### src/rtl/dot_product_collector_pkg.sv
`default_nettype none
// +--------------------------------------------------------------------+
// | dot_product_collector_pkg : shared width helpers for the collector |
// | Rev 1.0                                                            |
// +--------------------------------------------------------------------+
package dot_product_collector_pkg;

    // Index fields keep at least one bit, even when a dimension is 1.
    function automatic int idx_width(input int n);
        return (n > 1) ? $clog2(n) : 1;
    endfunction

    // Packed FIFO entry layout: {data, row, col, last}.
    function automatic int entry_width(input int res_width, input int rows, input int cols);
        return res_width + idx_width(rows) + idx_width(cols) + 1;
    endfunction

endpackage
`default_nettype wire

### src/rtl/dot_product_collector_if.sv
`default_nettype none
// +--------------------------------------------------------------------+
// | dot_product_collector_if : engine-side capture and drain stream    |
// | Rev 1.0                                                            |
// +--------------------------------------------------------------------+
interface dot_product_collector_if
    import dot_product_collector_pkg::*;
#(
    parameter int RES_WIDTH = 67,
    parameter int ROWS      = 8,
    parameter int COLS      = 8,
    parameter int DEPTH     = 16
);
    localparam int RW   = idx_width(ROWS);
    localparam int CW   = idx_width(COLS);
    localparam int CNTW = $clog2(DEPTH) + 1;

    logic                 clear;
    logic                 readEn;
    logic [RES_WIDTH-1:0] DotProduct;
    logic                 out_valid;
    logic                 out_ready;
    logic [RES_WIDTH-1:0] out_data;
    logic [RW-1:0]        out_row;
    logic [CW-1:0]        out_col;
    logic                 out_last;
    logic                 full;
    logic                 overflow;
    logic [CNTW-1:0]      count;

    modport master (
        output clear, readEn, DotProduct, out_ready,
        input  out_valid, out_data, out_row, out_col, out_last, full, overflow, count
    );

    modport slave (
        input  clear, readEn, DotProduct, out_ready,
        output out_valid, out_data, out_row, out_col, out_last, full, overflow, count
    );
endinterface
`default_nettype wire

### src/rtl/dot_product_collector_result_fifo.sv
`default_nettype none
// +--------------------------------------------------------------------+
// | result_fifo : first-word fall-through FIFO with flush              |
// | Rev 1.0                                                            |
// +--------------------------------------------------------------------+
module result_fifo #(
    parameter int WIDTH = 8,
    parameter int DEPTH = 16
) (
    input  wire logic                     clk,
    input  wire logic                     rst_n,
    input  wire logic                     clear,
    input  wire logic                     push,
    input  wire logic                     pop,
    input  wire logic [WIDTH-1:0]         wr_data,
    output logic      [WIDTH-1:0]         rd_data,
    output logic      [$clog2(DEPTH):0]   count,
    output logic                          full,
    output logic                          empty
);
    localparam int AW = $clog2(DEPTH);
    localparam logic [AW:0] C_FULL_COUNT = (AW+1)'(DEPTH);

    logic [WIDTH-1:0] mem_q [DEPTH];
    logic [AW-1:0]    wr_ptr_q, wr_ptr_d;
    logic [AW-1:0]    rd_ptr_q, rd_ptr_d;
    logic [AW:0]      count_q, count_d;
    logic             w_pop_fire;
    logic             w_push_fire;

    assign empty = (count_q == '0);
    assign full  = (count_q == C_FULL_COUNT);
    assign count = count_q;

    // A full FIFO still accepts a push when the head leaves in the same cycle.
    assign w_pop_fire  = pop & ~empty & ~clear;
    assign w_push_fire = push & (~full | w_pop_fire) & ~clear;

    always_comb begin
        wr_ptr_d = wr_ptr_q;
        rd_ptr_d = rd_ptr_q;
        count_d  = count_q;
        if (clear) begin
            wr_ptr_d = '0;
            rd_ptr_d = '0;
            count_d  = '0;
        end else begin
            if (w_push_fire) wr_ptr_d = wr_ptr_q + 1'b1;
            if (w_pop_fire)  rd_ptr_d = rd_ptr_q + 1'b1;
            case ({w_push_fire, w_pop_fire})
                2'b10:   count_d = count_q + 1'b1;
                2'b01:   count_d = count_q - 1'b1;
                default: count_d = count_q;
            endcase
        end
    end

    always_ff @(posedge clk or negedge rst_n) begin
        if (!rst_n) begin
            wr_ptr_q <= '0;
            rd_ptr_q <= '0;
            count_q  <= '0;
        end else begin
            wr_ptr_q <= wr_ptr_d;
            rd_ptr_q <= rd_ptr_d;
            count_q  <= count_d;
        end
    end

    always_ff @(posedge clk) begin
        if (w_push_fire) mem_q[wr_ptr_q] <= wr_data;
    end

    assign rd_data = mem_q[rd_ptr_q];

endmodule
`default_nettype wire

### src/rtl/dot_product_collector.sv
`default_nettype none
// +--------------------------------------------------------------------+
// | dot_product_collector : tags engine results with (row,col), buffers|
// | them and drains them over a valid/ready stream.  Rev 1.0           |
// +--------------------------------------------------------------------+
module dot_product_collector
    import dot_product_collector_pkg::*;
#(
    parameter int RES_WIDTH = 67,
    parameter int ROWS      = 8,
    parameter int COLS      = 8,
    parameter int DEPTH     = 16
) (
    input  wire logic             Clock,
    input  wire logic             Reset_n,
    dot_product_collector_if.slave bus
);
    localparam int RW   = idx_width(ROWS);
    localparam int CW   = idx_width(COLS);
    localparam int EW   = entry_width(RES_WIDTH, ROWS, COLS);
    localparam int CNTW = $clog2(DEPTH) + 1;
    localparam logic [RW-1:0] C_ROW_MAX = RW'(ROWS - 1);
    localparam logic [CW-1:0] C_COL_MAX = CW'(COLS - 1);

    logic [RW-1:0]   row_q, row_d;
    logic [CW-1:0]   col_q, col_d;
    logic            overflow_q, overflow_d;
    logic            w_last;
    logic            w_pop;
    logic            w_empty;
    logic            w_full;
    logic [EW-1:0]   w_wr_entry;
    logic [EW-1:0]   w_head;
    logic [CNTW-1:0] w_count;

    assign w_last     = (row_q == C_ROW_MAX) && (col_q == C_COL_MAX);
    assign w_pop      = bus.out_ready & ~w_empty;
    assign w_wr_entry = {bus.DotProduct, row_q, col_q, w_last};

    // Indices advance on every readEn, dropped or not, so positions stay aligned.
    always_comb begin
        row_d      = row_q;
        col_d      = col_q;
        overflow_d = overflow_q;
        if (bus.clear) begin
            row_d      = '0;
            col_d      = '0;
            overflow_d = 1'b0;
        end else if (bus.readEn) begin
            if (col_q == C_COL_MAX) begin
                col_d = '0;
                row_d = (row_q == C_ROW_MAX) ? '0 : row_q + 1'b1;
            end else begin
                col_d = col_q + 1'b1;
            end
            if (w_full && !w_pop) overflow_d = 1'b1;
        end
    end

    always_ff @(posedge Clock or negedge Reset_n) begin
        if (!Reset_n) begin
            row_q      <= '0;
            col_q      <= '0;
            overflow_q <= 1'b0;
        end else begin
            row_q      <= row_d;
            col_q      <= col_d;
            overflow_q <= overflow_d;
        end
    end

    result_fifo #(
        .WIDTH (EW),
        .DEPTH (DEPTH)
    ) u_fifo (
        .clk     (Clock),
        .rst_n   (Reset_n),
        .clear   (bus.clear),
        .push    (bus.readEn),
        .pop     (bus.out_ready),
        .wr_data (w_wr_entry),
        .rd_data (w_head),
        .count   (w_count),
        .full    (w_full),
        .empty   (w_empty)
    );

    // Head fields are forced to zero while empty so outputs are clean out of reset.
    assign bus.out_valid = ~w_empty;
    assign bus.out_data  = w_empty ? '0 : w_head[EW-1 -: RES_WIDTH];
    assign bus.out_row   = w_empty ? '0 : w_head[RW+CW -: RW];
    assign bus.out_col   = w_empty ? '0 : w_head[CW -: CW];
    assign bus.out_last  = w_empty ? 1'b0 : w_head[0];
    assign bus.full      = w_full;
    assign bus.overflow  = overflow_q;
    assign bus.count     = w_count;

endmodule
`default_nettype wire
### src/flat_wrapper.sv
// flat-port wrapper written by rule: the top's interface ports become plain ports
module dot_product_collector_flat import dot_product_collector_pkg::*;
#(
    parameter int RES_WIDTH = 67,
    parameter int ROWS      = 8,
    parameter int COLS      = 8,
    parameter int DEPTH     = 16
)
  (Clock, Reset_n, bus_clear, bus_readEn, bus_DotProduct, bus_out_ready, bus_out_valid, bus_out_data, bus_out_row, bus_out_col, bus_out_last, bus_full, bus_overflow, bus_count);
  dot_product_collector_if #(.RES_WIDTH(RES_WIDTH), .ROWS(ROWS), .COLS(COLS), .DEPTH(DEPTH)) bus_i ();
  input  wire logic Clock;
  input  wire logic Reset_n;
  input wire logic [$bits(bus_i.clear)-1:0] bus_clear;
  input wire logic [$bits(bus_i.readEn)-1:0] bus_readEn;
  input wire logic [$bits(bus_i.DotProduct)-1:0] bus_DotProduct;
  input wire logic [$bits(bus_i.out_ready)-1:0] bus_out_ready;
  output wire logic [$bits(bus_i.out_valid)-1:0] bus_out_valid;
  output wire logic [$bits(bus_i.out_data)-1:0] bus_out_data;
  output wire logic [$bits(bus_i.out_row)-1:0] bus_out_row;
  output wire logic [$bits(bus_i.out_col)-1:0] bus_out_col;
  output wire logic [$bits(bus_i.out_last)-1:0] bus_out_last;
  output wire logic [$bits(bus_i.full)-1:0] bus_full;
  output wire logic [$bits(bus_i.overflow)-1:0] bus_overflow;
  output wire logic [$bits(bus_i.count)-1:0] bus_count;
  assign bus_i.clear = bus_clear;
  assign bus_i.readEn = bus_readEn;
  assign bus_i.DotProduct = bus_DotProduct;
  assign bus_i.out_ready = bus_out_ready;
  assign bus_out_valid = bus_i.out_valid;
  assign bus_out_data = bus_i.out_data;
  assign bus_out_row = bus_i.out_row;
  assign bus_out_col = bus_i.out_col;
  assign bus_out_last = bus_i.out_last;
  assign bus_full = bus_i.full;
  assign bus_overflow = bus_i.overflow;
  assign bus_count = bus_i.count;
  dot_product_collector #(.RES_WIDTH(RES_WIDTH), .ROWS(ROWS), .COLS(COLS), .DEPTH(DEPTH)) u_core (.Clock(Clock), .Reset_n(Reset_n), .bus(bus_i));
endmodule
### config.mk
export PLATFORM = asap7
export DESIGN_NAME = dot_product_collector_flat
export DESIGN_NICKNAME = d
export VERILOG_FILES = /design/src/rtl/dot_product_collector_pkg.sv /design/src/rtl/dot_product_collector_if.sv /design/src/rtl/dot_product_collector_result_fifo.sv /design/src/rtl/dot_product_collector.sv /design/src/flat_wrapper.sv
export SDC_FILE = /design/constraint.sdc
export NUM_CORES = 1
export LEC_CHECK = 0
export BUFFER_PORTS_ARGS = -buffer_cell BUFx2_ASAP7_75t_R
export CORE_MARGIN = 0.75
export CORE_UTILIZATION = 60
export CORNER = TC
export DETAILED_ROUTE_END_ITERATION = 10
export GPL_TIMING_DRIVEN = 0
export PLACE_DENSITY = 0.8
export SYNTH_ARGS = -nofsm -noshare
export SYNTH_HDL_FRONTEND = slang
export SYNTH_SLANG_ARGS = --single-unit
### constraint.sdc
# times in ps, capacitances in fF
create_clock -name Clock -period 550 [get_ports Clock]
set_input_delay 165 -clock Clock [delete_from_list [all_inputs] [get_ports Clock]]
set_output_delay 165 -clock Clock [all_outputs]
set_load 3 [all_outputs]
==> results of run 1 <==
## layout make-up
type,instances,share of cell area (%)
Clock inverter,12,0.146
Buffer,634,6.90
Tie cell,20,0.0995
Timing Repair Buffer,172,1.70
Multi-Input combinational cell,4107,44.7
Clock buffer,104,3.00
Tap cell,341,1.13
Sequential cell,1204,40.1
Inverter,448,2.23
## power groups by stage
stage          Sequential, mW  Clock, mW  Combinational, mW
2_1_floorplan            3.26          0               2.01
3_3_place_gp             3.28          0               2.57
3_5_place_dp             3.28          0               2.58
4_1_cts                  3.19       1.92               2.75
5_1_grt                  3.19       1.99               2.99
6_report                 3.18       1.94               2.93
## cell families after synthesis
family | share of synthesized area, %
buffers and inverters | 8.39
AO/OA/AOI/OAI | 28.6
adder cells (fa/ha/maj) | 0.0502
XOR/XNOR | 0.138
AND/OR/NAND/NOR | 19.4
other | 0.00538
flip-flops | 43.4
## metal layers
layer / vias up / wire (microns) / GRT usage, %
M4: 544 / 3650 / 4.77
M6: 0 / 2 / 0
M5: 6 / 874 / 4.34
M1: 22000 / - / -
M7: - / 0 / 0
M3: 5925 / 11400 / 37.9
M2: 34300 / 7850 / 43.4
## repair_timing
| action | 4_1_cts | 5_1_grt |
|---|---|---|
| endpoints found under the setup margin | 74 | 74 |
| gates resized for setup | 292 | 188 |
| pin swaps | 3 | 14 |
| setup buffers | 3 | 0 |
| cloned | 4 | 13 |
## cells in the mapped netlist
library cell / count
DFFHQNx1: 1184
AO21x1: 935
NAND2x1: 797
OA21x2: 701
BUFx2: 569
INVx1: 448
OA211x2: 360
NOR2x1: 339
AND3x1: 311
AND2x2: 178
OR3x1: 149
AOI21x1: 81
AO32x1: 74
AOI22x1: 74
AO21x2: 55
BUFx3: 52
DFFASRHQNx1: 20
OAI21x1: 15
NAND2x2: 7
AND4x1: 6
BUFx12f: 6
AOI211x1: 4
BUFx4f: 4
BUFx6f: 4
XNOR2x2: 4
OR4x1: 3
XOR2x2: 3
FAx1: 2
NOR3x1: 2
OR2x2: 2
AND5x1: 1
AO22x1: 1
NAND3x1: 1
NOR2x2: 1
OA22x2: 1
TIEHIx1: 1
## flip-flops by register name, indices dropped and copies added (netlist names)
signal / cells
u_core.u_fifo.mem_q: 1184
u_core.u_fifo.count: 5
u_core.u_fifo.rd_ptr_q: 4
u_core.u_fifo.wr_ptr_q: 4
u_core.col_q: 3
u_core.row_q: 3
u_core.bus.overflow: 1
## worst paths after layout
| kind | startpoint | to | depth (start not counted) |
|---|---|---|---|
| setup / recovery | u_core.u_fifo.rd_ptr_q[0] | bus_out_data[66] | 8 |
| hold / removal | u_core.u_fifo.mem_q[10][1] | u_core.u_fifo.mem_q[10][1] | 1 |
| setup reg to reg | u_core.u_fifo.count[2] | u_core.u_fifo.mem_q[10][32] | 9 |
| hold reg to reg | u_core.u_fifo.mem_q[10][1] | u_core.u_fifo.mem_q[10][1] | 1 |
| max in group asynchronous | Reset_n | u_core.u_fifo.count[4] | 1 |
| min in group asynchronous | Reset_n | u_core.u_fifo.rd_ptr_q[2] | 1 |
## per-stage QoR
step | area, sq um | total power, mW | hold slack [ps] | setup TNS (ps)
finish | 879 | 8.05 | 51.5 | -5233
detailed placement | 835 | 5.86 | 51.8 | -1556
global route | 879 | 8.18 | 52.8 | -5929
CTS | 872 | 7.86 | 50.7 | -5174
floorplan | 814 | 5.27 | 50.2 | 0
global placement | 835 | 5.84 | 51.4 | -1449
## worst max-delay path, stage by stage, from the launching register on
cell and delay [ps]:
DFFASRHQNx1 75, BUFx6f 33, BUFx12f 22, BUFx12f 31, BUFx6f 28, OA211x2 34, OR3x1 32, AO32x1 43
BUFx3 29
==> flow_metrics.py, run 1 <==
metrics = {
    "timing": {
        "setup_violations": 74,
        "rsz0062_at_grt": "true",
        "fmax_ghz": 1.58,
        "worstMarginPinSlew_ps": 154,
        "slew_violations": 0,
        "period_minus_slack_ps": 632,
        "min_period_over_period_pct": 115,
        "hold_viol": 0,
        "setup_ws_ps": -82.1,
        "skew_ps": 15.9,
        "relSlewSlack_pct": 52.0,
    },
    "power": {
        "power_density_mw_per_mm2": 9160,
        "ir_worst_vdd_mv": 4.09,
        "pwr-share-clk_pct": 24.1,
        "p_seq_share_pct": 39.5,
        "comb_power_share_pct": 36.4,
        "switching_share_pct": 31.7,
        "internal-power_mw": 5.50,
        "switching_power_mw": 2.55,
        "leakagePower_nw": 904,
    },
    "die": {
        "initial_core_util_pct": 60.2,
        "die_area_sq_mm": 0.00147,
        "chipHeight_microns": 38.3,
        "die_x_microns": 38.3,
        "core-area_sq_mm": 0.00135,
        "ios": 154,
        "num_rows": 136,
    },
    "synthesis": {
        "ys_seq_area_share_pct": 43.4,
        "synth_area_per_cell_sq_um": 0.127,
        "synth_area_leaders": "DFFHQNx1 (42%), AO21x1 (10%), OA21x2 (8.8%)",
        "netlist_instances": 6395,
        "ys_ff_latch": 1204,
        "yosysTopAreaCell": "DFFHQNx1",
        "syn_area_sq_um": 813,
        "yosys_warnings": 1,
        "synth_top_area_share_pct": 42.5,
        "post_synth_num_cell_types": 36,
    },
    "global_route": {
        "grt_pass1_wl_microns": 33100,
        "grt_max_degree": 26,
        "grtUsageTotal_pct": 18.5,
        "grt-ovfl-total": 0,
        "grt_pass1_vias": 52800,
    },
    "clock_tree": {
        "cts_root_buffer": "BUFx8",
        "clock_latency_ps": 119,
        "cts_buffers": 61,
        "path_clk_slew_ps": 18,
        "clockBufferDepth": 3,
        "clock_sinks": 1204,
        "cts_hold_buf": 0,
        "htree_levels": 2,
        "cts_tree": "done",
    },
    "setup_path": {
        "crit_path_max_fanout": 12,
        "startpoint_type": "flop",
        "endpoint_kind": "output port",
        "required_ps": 385,
        "worst-setup-path-type": "flop to output port",
        "reg2reg_slack_ps": 62,
        "cp.arrival_ps": 467,
    },
    "cells_and_area": {
        "layout.nets": 6722,
        "layout_common_cells": "DFFHQNx1 (1184), AO21x1 (935), NAND2x1 (793), OA21x2 (701), BUFx2 (498)",
        "area_growth_pct": 8.09,
        "drive_gt1_share_pct": 33.4,
        "utilization_pct": 65.1,
        "instances_no_fill": 7042,
        "fill_cells": 7063,
        "num_antenna_cells": 0,
        "regArea_sq_um": 353,
        "multiInputGateArea_sq_um": 393,
        "final_common_cell": "DFFHQNx1",
    },
    "place": {
        "gp_congestion": 0.628,
        "dp.cells": 6907,
        "port_buffers": 152,
        "hpwl_microns": 16600,
        "place_ws_ps": -41.4,
    },
    "route": {
        "firstDrtPassIters": 5,
        "drc": 0,
        "postRouteWirelength_microns": 23700,
        "avgRoutedWirePerCell_microns": 3.37,
        "vias": 62700,
        "viasPerCell": 8.91,
        "drt_iter0_drc": 1686,
        "ant_nets": 0,
    },
    "worst_hold_path": {
        "hold_class": "flop to flop",
    },
    "run": {
        "drv_cap": 0,
    },
    "outcome": {
        "status": "finished, violations left",
        "violations": "negative setup slack",
    },
}
No activity file was read; power rests on OpenSTA's default activity.
==> inputs of run 2 (changes only) <==
--- a/config.mk
+++ b/config.mk
@@ -7,11 +7,11 @@
 export LEC_CHECK = 0
 export BUFFER_PORTS_ARGS = -buffer_cell BUFx2_ASAP7_75t_R
 export CORE_MARGIN = 0.75
-export CORE_UTILIZATION = 60
+export CORE_UTILIZATION = 38
 export CORNER = TC
 export DETAILED_ROUTE_END_ITERATION = 10
 export GPL_TIMING_DRIVEN = 0
-export PLACE_DENSITY = 0.8
+export PLACE_DENSITY = 0.56
 export SYNTH_ARGS = -nofsm -noshare
 export SYNTH_HDL_FRONTEND = slang
 export SYNTH_SLANG_ARGS = --single-unit
==> run 2 against run 1 <==
Sequential share of layout area down 0.85 points. Clock power up 27%. First-iteration DRC count decreased by 22%. Combinational power is 6% higher. Sequential power about the same. Setup slack improved by 22 ps. The run still ends with negative setup slack unresolved.
==> flow_metrics.py, run 2 (synthesized netlist as in run 1, its figures left out) <==
metrics = {
    "cells_and_area": {
        "area_growth_pct": 10.4,
        "largest_register_ffs": 1184,
        "top_register": "u_core.u_fifo.mem_q",
        "multiInputGateArea_sq_um": 393,
        "drive_gt1_share_pct": 33.8,
        "regArea_sq_um": 353,
        "layout_common_cells": "DFFHQNx1 (1184), AO21x1 (935), NAND2x1 (789), OA21x2 (701), BUFx2 (504)",
        "fill_cells": 10700,
        "num_antenna_cells": 0,
        "layout.nets": 6753,
        "instances_no_fill": 7156,
        "final_common_cell": "DFFHQNx1",
    },
    "route": {
        "wl_m3_microns": 13200,
        "viasPerCell": 8.85,
        "vias": 63300,
        "postRouteWirelength_microns": 27700,
        "m2Wirelength_microns": 11200,
        "drc": 0,
        "drt_iter0_drc": 1321,
        "avgRoutedWirePerCell_microns": 3.87,
        "ant_nets": 0,
        "firstDrtPassIters": 4,
        "wl_m4_microns": 2820,
    },
    "place": {
        "port_buffers": 152,
        "gp_congestion": 0.594,
        "dp.cells": 6994,
        "hpwl_microns": 19100,
    },
    "timing": {
        "worstMarginPinSlew_ps": 175,
        "min_period_over_period_pct": 111,
        "rsz0062_at_grt": "true",
        "setup_ws_ps": -60.6,
        "period_minus_slack_ps": 611,
        "relSlewSlack_pct": 45.3,
        "hold_viol": 0,
        "setup_violations": 74,
        "slew_violations": 0,
        "fmax_ghz": 1.64,
        "skew_ps": 9.99,
    },
    "clock_tree": {
        "path_clk_slew_ps": 17,
        "cts_tree": "done",
        "htree_levels": 3,
        "clockBufferDepth": 3,
        "cts_root_buffer": "BUFx16f",
        "cts_hold_buf": 0,
        "clock_sinks": 1204,
        "clock_latency_ps": 96,
        "cts_buffers": 69,
    },
    "global_route": {
        "grtUsageTotal_pct": 13.9,
        "grt-ovfl-total": 0,
        "grt_pass1_vias": 51600,
        "grt_max_degree": 25,
        "grt_pass1_wl_microns": 36800,
    },
    "setup_path": {
        "startpoint_type": "flop",
        "crit_start": "u_core.u_fifo.rd_ptr_q[0]",
        "rr_worst_depth": 9,
        "rr_startpoint": "u_core.u_fifo.count[2]",
        "r2r-end": "u_core.u_fifo.mem_q[10][37]",
        "required_ps": 385,
        "cp.arrival_ps": 446,
        "setup.worst_path.end": "bus_out_data[19]",
        "endpoint_kind": "output port",
        "crit_path_max_fanout": 7,
        "worst-setup-path-type": "flop to output port",
        "reg2reg_slack_ps": 20,
    },
    "outcome": {
        "violations": "negative setup slack",
        "status": "finished, violations left",
    },
    "run": {
        "drv_cap": 0,
    },
    "power": {
        "power_density_mw_per_mm2": 9750,
        "switching_share_pct": 30.6,
        "p_seq_share_pct": 36.4,
        "switching_power_mw": 2.68,
        "pwr-share-clk_pct": 28.2,
        "ir_worst_vdd_mv": 3.61,
        "comb_power_share_pct": 35.4,
        "internal-power_mw": 6.07,
        "finalPower_mw": 8.75,
        "leakagePower_nw": 935,
    },
    "die": {
        "num_rows": 171,
        "ios": 154,
        "core-area_sq_mm": 0.00213,
        "die_area_sq_mm": 0.00228,
        "chipHeight_microns": 47.8,
        "die_x_microns": 47.8,
        "initial_core_util_pct": 38.1,
    },
    "worst_hold_path": {
        "hold_class": "flop to flop",
    },
}
-- run 2: layout make-up --
class	instances	area share, %
well taps	428	1.39
clock inverters	9	0.118
tie cells	20	0.0974
plain buffers	634	6.91
multi-input cells	4107	43.7
inverters	448	2.19
repair buffers	195	2.18
flip-flops and latches	1204	39.3
clock buffers	111	4.11
-- run 2: repair_timing --
action,in CTS,in global routing
pin swaps,3,45
endpoints found under the setup margin,74,74
gates resized for setup,385,204
setup buffers,5,1
cloned,13,24
-- run 2: how the worst min path moves through the flow --
stage                                     startpoint                    endpoint  depth (start not counted)
after floorplan           u_core.u_fifo.mem_q[10][1]  u_core.u_fifo.mem_q[10][1]                          1
after global placement     u_core.u_fifo.mem_q[4][3]   u_core.u_fifo.mem_q[4][3]                          1
after CTS                  u_core.u_fifo.mem_q[4][2]   u_core.u_fifo.mem_q[4][2]                          1
after detailed placement   u_core.u_fifo.mem_q[4][2]   u_core.u_fifo.mem_q[4][2]                          1
after global routing       u_core.u_fifo.mem_q[4][4]   u_core.u_fifo.mem_q[4][4]                          1
final                      u_core.u_fifo.mem_q[4][2]   u_core.u_fifo.mem_q[4][2]                          1
-- run 2: worst max-delay path: stages, from the launching register on --
cell and delay (ps):
DFFASRHQNx1 56, BUFx3 25, BUFx6f 25, BUFx12f 23, BUFx12f 24, BUFx12f 27
NAND2x1 10, OA211x2 36, OR3x1 31, AO32x1 40, BUFx3 27
-- run 2: power groups by stage --
| stage | Combinational [mW] | Clock [mW] | Sequential (mW) |
|---|---|---|---|
| 4_1_cts | 2.90 | 2.46 | 3.19 |
| 3_5_place_dp | 2.66 | 0 | 3.28 |
| 6_report | 3.10 | 2.46 | 3.19 |
| 2_1_floorplan | 2.01 | 0 | 3.26 |
| 5_1_grt | 3.19 | 2.54 | 3.20 |
| 3_3_place_gp | 2.65 | 0 | 3.28 |
-- run 2: stage by stage --
stage | setup slack, ps | setup TNS [ps] | instance area [sq um] | hold slack (ps) | utilization [%]
6_report | -60.6 | -3677 | 898 | 51.1 | 42.1
2_1_floorplan | 88.4 | 0 | 814 | 50.2 | -
3_5_place_dp | -47.3 | -3009 | 838 | 51.8 | 39.2
3_3_place_gp | -50.9 | -3161 | 838 | 51.5 | 39.2
4_1_cts | -68.9 | -4767 | 888 | 52.0 | 41.6
5_1_grt | -72.6 | -4528 | 898 | 53.1 | 42.1
-- run 2: routing by layer --
| metal | GRT usage (%) | up-vias | share of wire (%) |
|---|---|---|---|
| M1 | - | 22100 | - |
| M2 | 34.3 | 36400 | 41 |
| M3 | 27.9 | 4475 | 48 |
| M4 | 3.47 | 363 | 10 |
| M5 | 1.66 | 4 | 1.7 |
| M6 | 0 | 0 | 0 |
| M7 | 0 | - | 0 |
==> inputs of run 3 (changes only) <==
--- a/config.mk
+++ b/config.mk
@@ -12,6 +12,9 @@
 export DETAILED_ROUTE_END_ITERATION = 10
 export GPL_TIMING_DRIVEN = 0
 export PLACE_DENSITY = 0.56
+export SKIP_LAST_GASP = 1
 export SYNTH_ARGS = -nofsm -noshare
 export SYNTH_HDL_FRONTEND = slang
+export SYNTH_HIERARCHICAL = 1
+export SYNTH_MINIMUM_KEEP_SIZE = 0
 export SYNTH_SLANG_ARGS = --single-unit
==> run 3 against run 2 <==
The run still ends with negative setup slack unresolved. Die area is 2.2% lower. Area after synthesis shrank 2.3%. Flip-flop and latch count unchanged. Via count shrank 5.5%. Wire length rose by 2.4%. Critical path type unchanged. Critical endpoint is now bus_out_data[39]. Largest power group unchanged.
==> flow_metrics.py, run 3 <==
metrics = {
    "setup_path": {
        "worst-setup-path-type": "flop to output port",
        "max_stage_delay_ps": 59,
        "cp_slowest_cell": "DFFASRHQNx1",
        "cp.depth": 12,
        "required_ps": 385,
        "r2r-end": "u_core/u_fifo/mem_q[11][62]",
        "crit_start": "u_core/u_fifo/rd_ptr_q[1]",
        "endpoint_kind": "output port",
        "cp.arrival_ps": 453,
        "crit_path_max_fanout": 10,
        "reg2reg_slack_ps": 121,
        "path_buf_inv": 6,
        "rr_startpoint": "u_core/u_fifo/count[2]",
        "cpMostUsedCell": "BUFx6f",
        "crit_chain": "BUFx6f > BUFx6f > NOR2x2 > BUFx12f > BUFx4f > BUFx12f > AO21x1 > AO221x1 > AND3x1 > NOR2x1 > AND2x2 > BUFx6f",
        "critPathTopFamily": "buffers and inverters",
        "setup.worst_path.end": "bus_out_data[39]",
        "rr_worst_depth": 9,
        "startpoint_type": "flop",
    },
    "timing": {
        "setup_ws_ps": -68.3,
        "rsz0062_at_grt": "true",
        "min_period_over_period_pct": 112,
        "hold_viol": 0,
        "whs_ps": 50.4,
        "setup_violations": 74,
        "fmax_ghz": 1.62,
        "slew_violations": 0,
        "period_minus_slack_ps": 618,
        "worstMarginPinSlew_ps": 117,
        "relSlewSlack_pct": 63.5,
        "skew_ps": 10.2,
    },
    "synthesis": {
        "yosys_warnings": 34,
        "synth_top_area_share_pct": 43.5,
        "ys_seq_area_share_pct": 44.4,
        "ys_top_cells_by_count": "DFFHQNx1 (1184), AO21x1 (894), NAND2x1 (875)",
        "syn_area_sq_um": 794,
        "ys.flop_type": "DFFHQNx1",
        "synth_fa_ha_area_share_pct": 0.0514,
        "post_synth_num_cell_types": 39,
        "synthArstFlopShare_pct": 1.66,
        "synth_area_per_cell_sq_um": 0.136,
        "synthXorXnorAreaFrac_pct": 0.185,
        "yosysTopAreaCell": "DFFHQNx1",
        "synth_comb_area_leader": "compound AO/OA/AOI/OAI gates",
        "synth_compound_area_share_pct": 28.1,
        "netlist_instances": 5834,
        "synth_simple_gate_area_share_pct": 20.2,
        "synth_most_common_cell": "DFFHQNx1",
        "synth_area_leaders": "DFFHQNx1 (43%), AO21x1 (9.8%), NAND2x1 (9.6%)",
        "ys_ff_latch": 1204,
    },
    "cells_and_area": {
        "largest_register_ffs": 1184,
        "num_antenna_cells": 0,
        "design_area_sq_um": 871,
        "layout_common_cells": "DFFHQNx1 (1184), AO21x1 (891), NAND2x1 (875), OA21x2 (665), BUFx2 (373)",
        "top_register": "u_core/u_fifo/mem_q",
        "multiInputGateArea_sq_um": 387,
        "regArea_sq_um": 353,
        "area_growth_pct": 9.70,
        "final_common_cell": "DFFHQNx1",
        "drive_gt1_share_pct": 32.4,
        "utilization_pct": 41.8,
        "layout.nets": 6121,
        "fill_cells": 10100,
        "instances_no_fill": 6525,
    },
    "place": {
        "postPlaceCellArea_sq_um": 814,
        "port_buffers": 86,
        "dp.cells": 6361,
        "gp_congestion": 0.618,
        "hpwl_microns": 19500,
    },
    "outcome": {
        "violations": "negative setup slack",
        "status": "finished, violations left",
    },
    "clock_tree": {
        "path_clk_slew_ps": 18,
        "cts_buffers": 71,
        "clockBufferDepth": 3,
        "cts_tree": "done",
        "htree_levels": 3,
        "cts_root_buffer": "BUFx16f",
        "clock_latency_ps": 99,
        "clock_sinks": 1204,
    },
    "power": {
        "finalPower_mw": 9.13,
        "power_density_mw_per_mm2": 10500,
        "leakagePower_nw": 888,
        "ir_worst_vdd_mv": 4.06,
    },
    "die": {
        "die_x_microns": 47.2,
        "ios": 154,
        "initial_core_util_pct": 38.1,
        "die_area_sq_mm": 0.00223,
        "num_rows": 169,
        "chipHeight_microns": 47.2,
        "core-area_sq_mm": 0.00208,
    },
    "route": {
        "avgRoutedWirePerCell_microns": 4.35,
        "firstDrtPassIters": 6,
        "ant_nets": 0,
        "drc": 0,
        "postRouteWirelength_microns": 28400,
        "wl_m3_microns": 13300,
        "wl_m4_microns": 3620,
        "vias": 59800,
        "drt_iter0_drc": 1191,
        "m2Wirelength_microns": 10700,
        "viasPerCell": 9.17,
    },
    "global_route": {
        "grt_max_degree": 24,
        "grt_pass1_wl_microns": 37200,
        "grt_pass1_vias": 49000,
        "grtUsageTotal_pct": 14.7,
        "grt-ovfl-total": 0,
    },
    "run": {
        "drv_cap": 0,
    },
    "worst_hold_path": {
        "hold_class": "flop to flop",
    },
}
-- run 3: worst min-delay path by stage --
stage                               start  cells after the start                         end
6_report       u_core/u_fifo/mem_q[9][53]                      1  u_core/u_fifo/mem_q[9][53]
4_1_cts         u_core/u_fifo/mem_q[9][6]                      1   u_core/u_fifo/mem_q[9][6]
5_1_grt         u_core/u_fifo/mem_q[9][0]                      1   u_core/u_fifo/mem_q[9][0]
3_5_place_dp   u_core/u_fifo/mem_q[9][27]                      1  u_core/u_fifo/mem_q[9][27]
3_3_place_gp   u_core/u_fifo/mem_q[9][58]                      1  u_core/u_fifo/mem_q[9][58]
2_1_floorplan  u_core/u_fifo/mem_q[9][27]                      1  u_core/u_fifo/mem_q[9][27]
-- run 3: cell families (layout without fill, tap and decap cells) --
logic type | count (synthesis) | in the layout
xor+xnor | 9 | 9
flops | 1204 | 1204
other cells | 2 | 20
buf+inv | 667 | 917
compound gates | 2146 | 2146
fa+ha+maj | 2 | 2
simple gates | 1804 | 1804
-- run 3: where the power goes --
part           total (mW)  switching (mW)  internal, mW
sequential           3.50           0.264          3.24
combinational        3.13            1.56          1.57
clock                2.50           0.990          1.51
total                9.13            2.82          6.31
-- run 3: repair_timing --
item	in CTS	in global routing
gates cloned	7	5
resized for setup	295	152
setup endpoints to repair	75	75
setup buffers	16	11
hold buffers	0	0
pin swaps	21	50
-- run 3: through the flow --
stage	TNS [ps]	setup slack [ps]
6_report	-4306	-68.3
5_1_grt	-5430	-82.7
4_1_cts	-5066	-75.1
3_5_place_dp	-3338	-63.9
3_3_place_gp	-3858	-73.3
2_1_floorplan	0	47.6
-- run 3: cell type report --
class / instances / area share (%)
multi-input cells: 3961 / 44.4
flip-flops and latches: 1204 / 40.5
plain buffers: 635 / 7.29
clock buffers: 111 / 4.26
repair buffers: 124 / 1.67
well taps: 423 / 1.42
clock inverters: 17 / 0.238
inverters: 30 / 0.171
tie cells: 20 / 0.100
-- run 3: per-layer routing --
layer / vias up / track usage (%) / share of wire, %
M1: 20200 / - / -
M2: 34700 / 34.3 / 38
M3: 4489 / 29.3 / 47
M4: 439 / 5.47 / 13
M5: 8 / 2.82 / 2.7
M6: 0 / 0 / 0.021
M7: - / 0 / 0
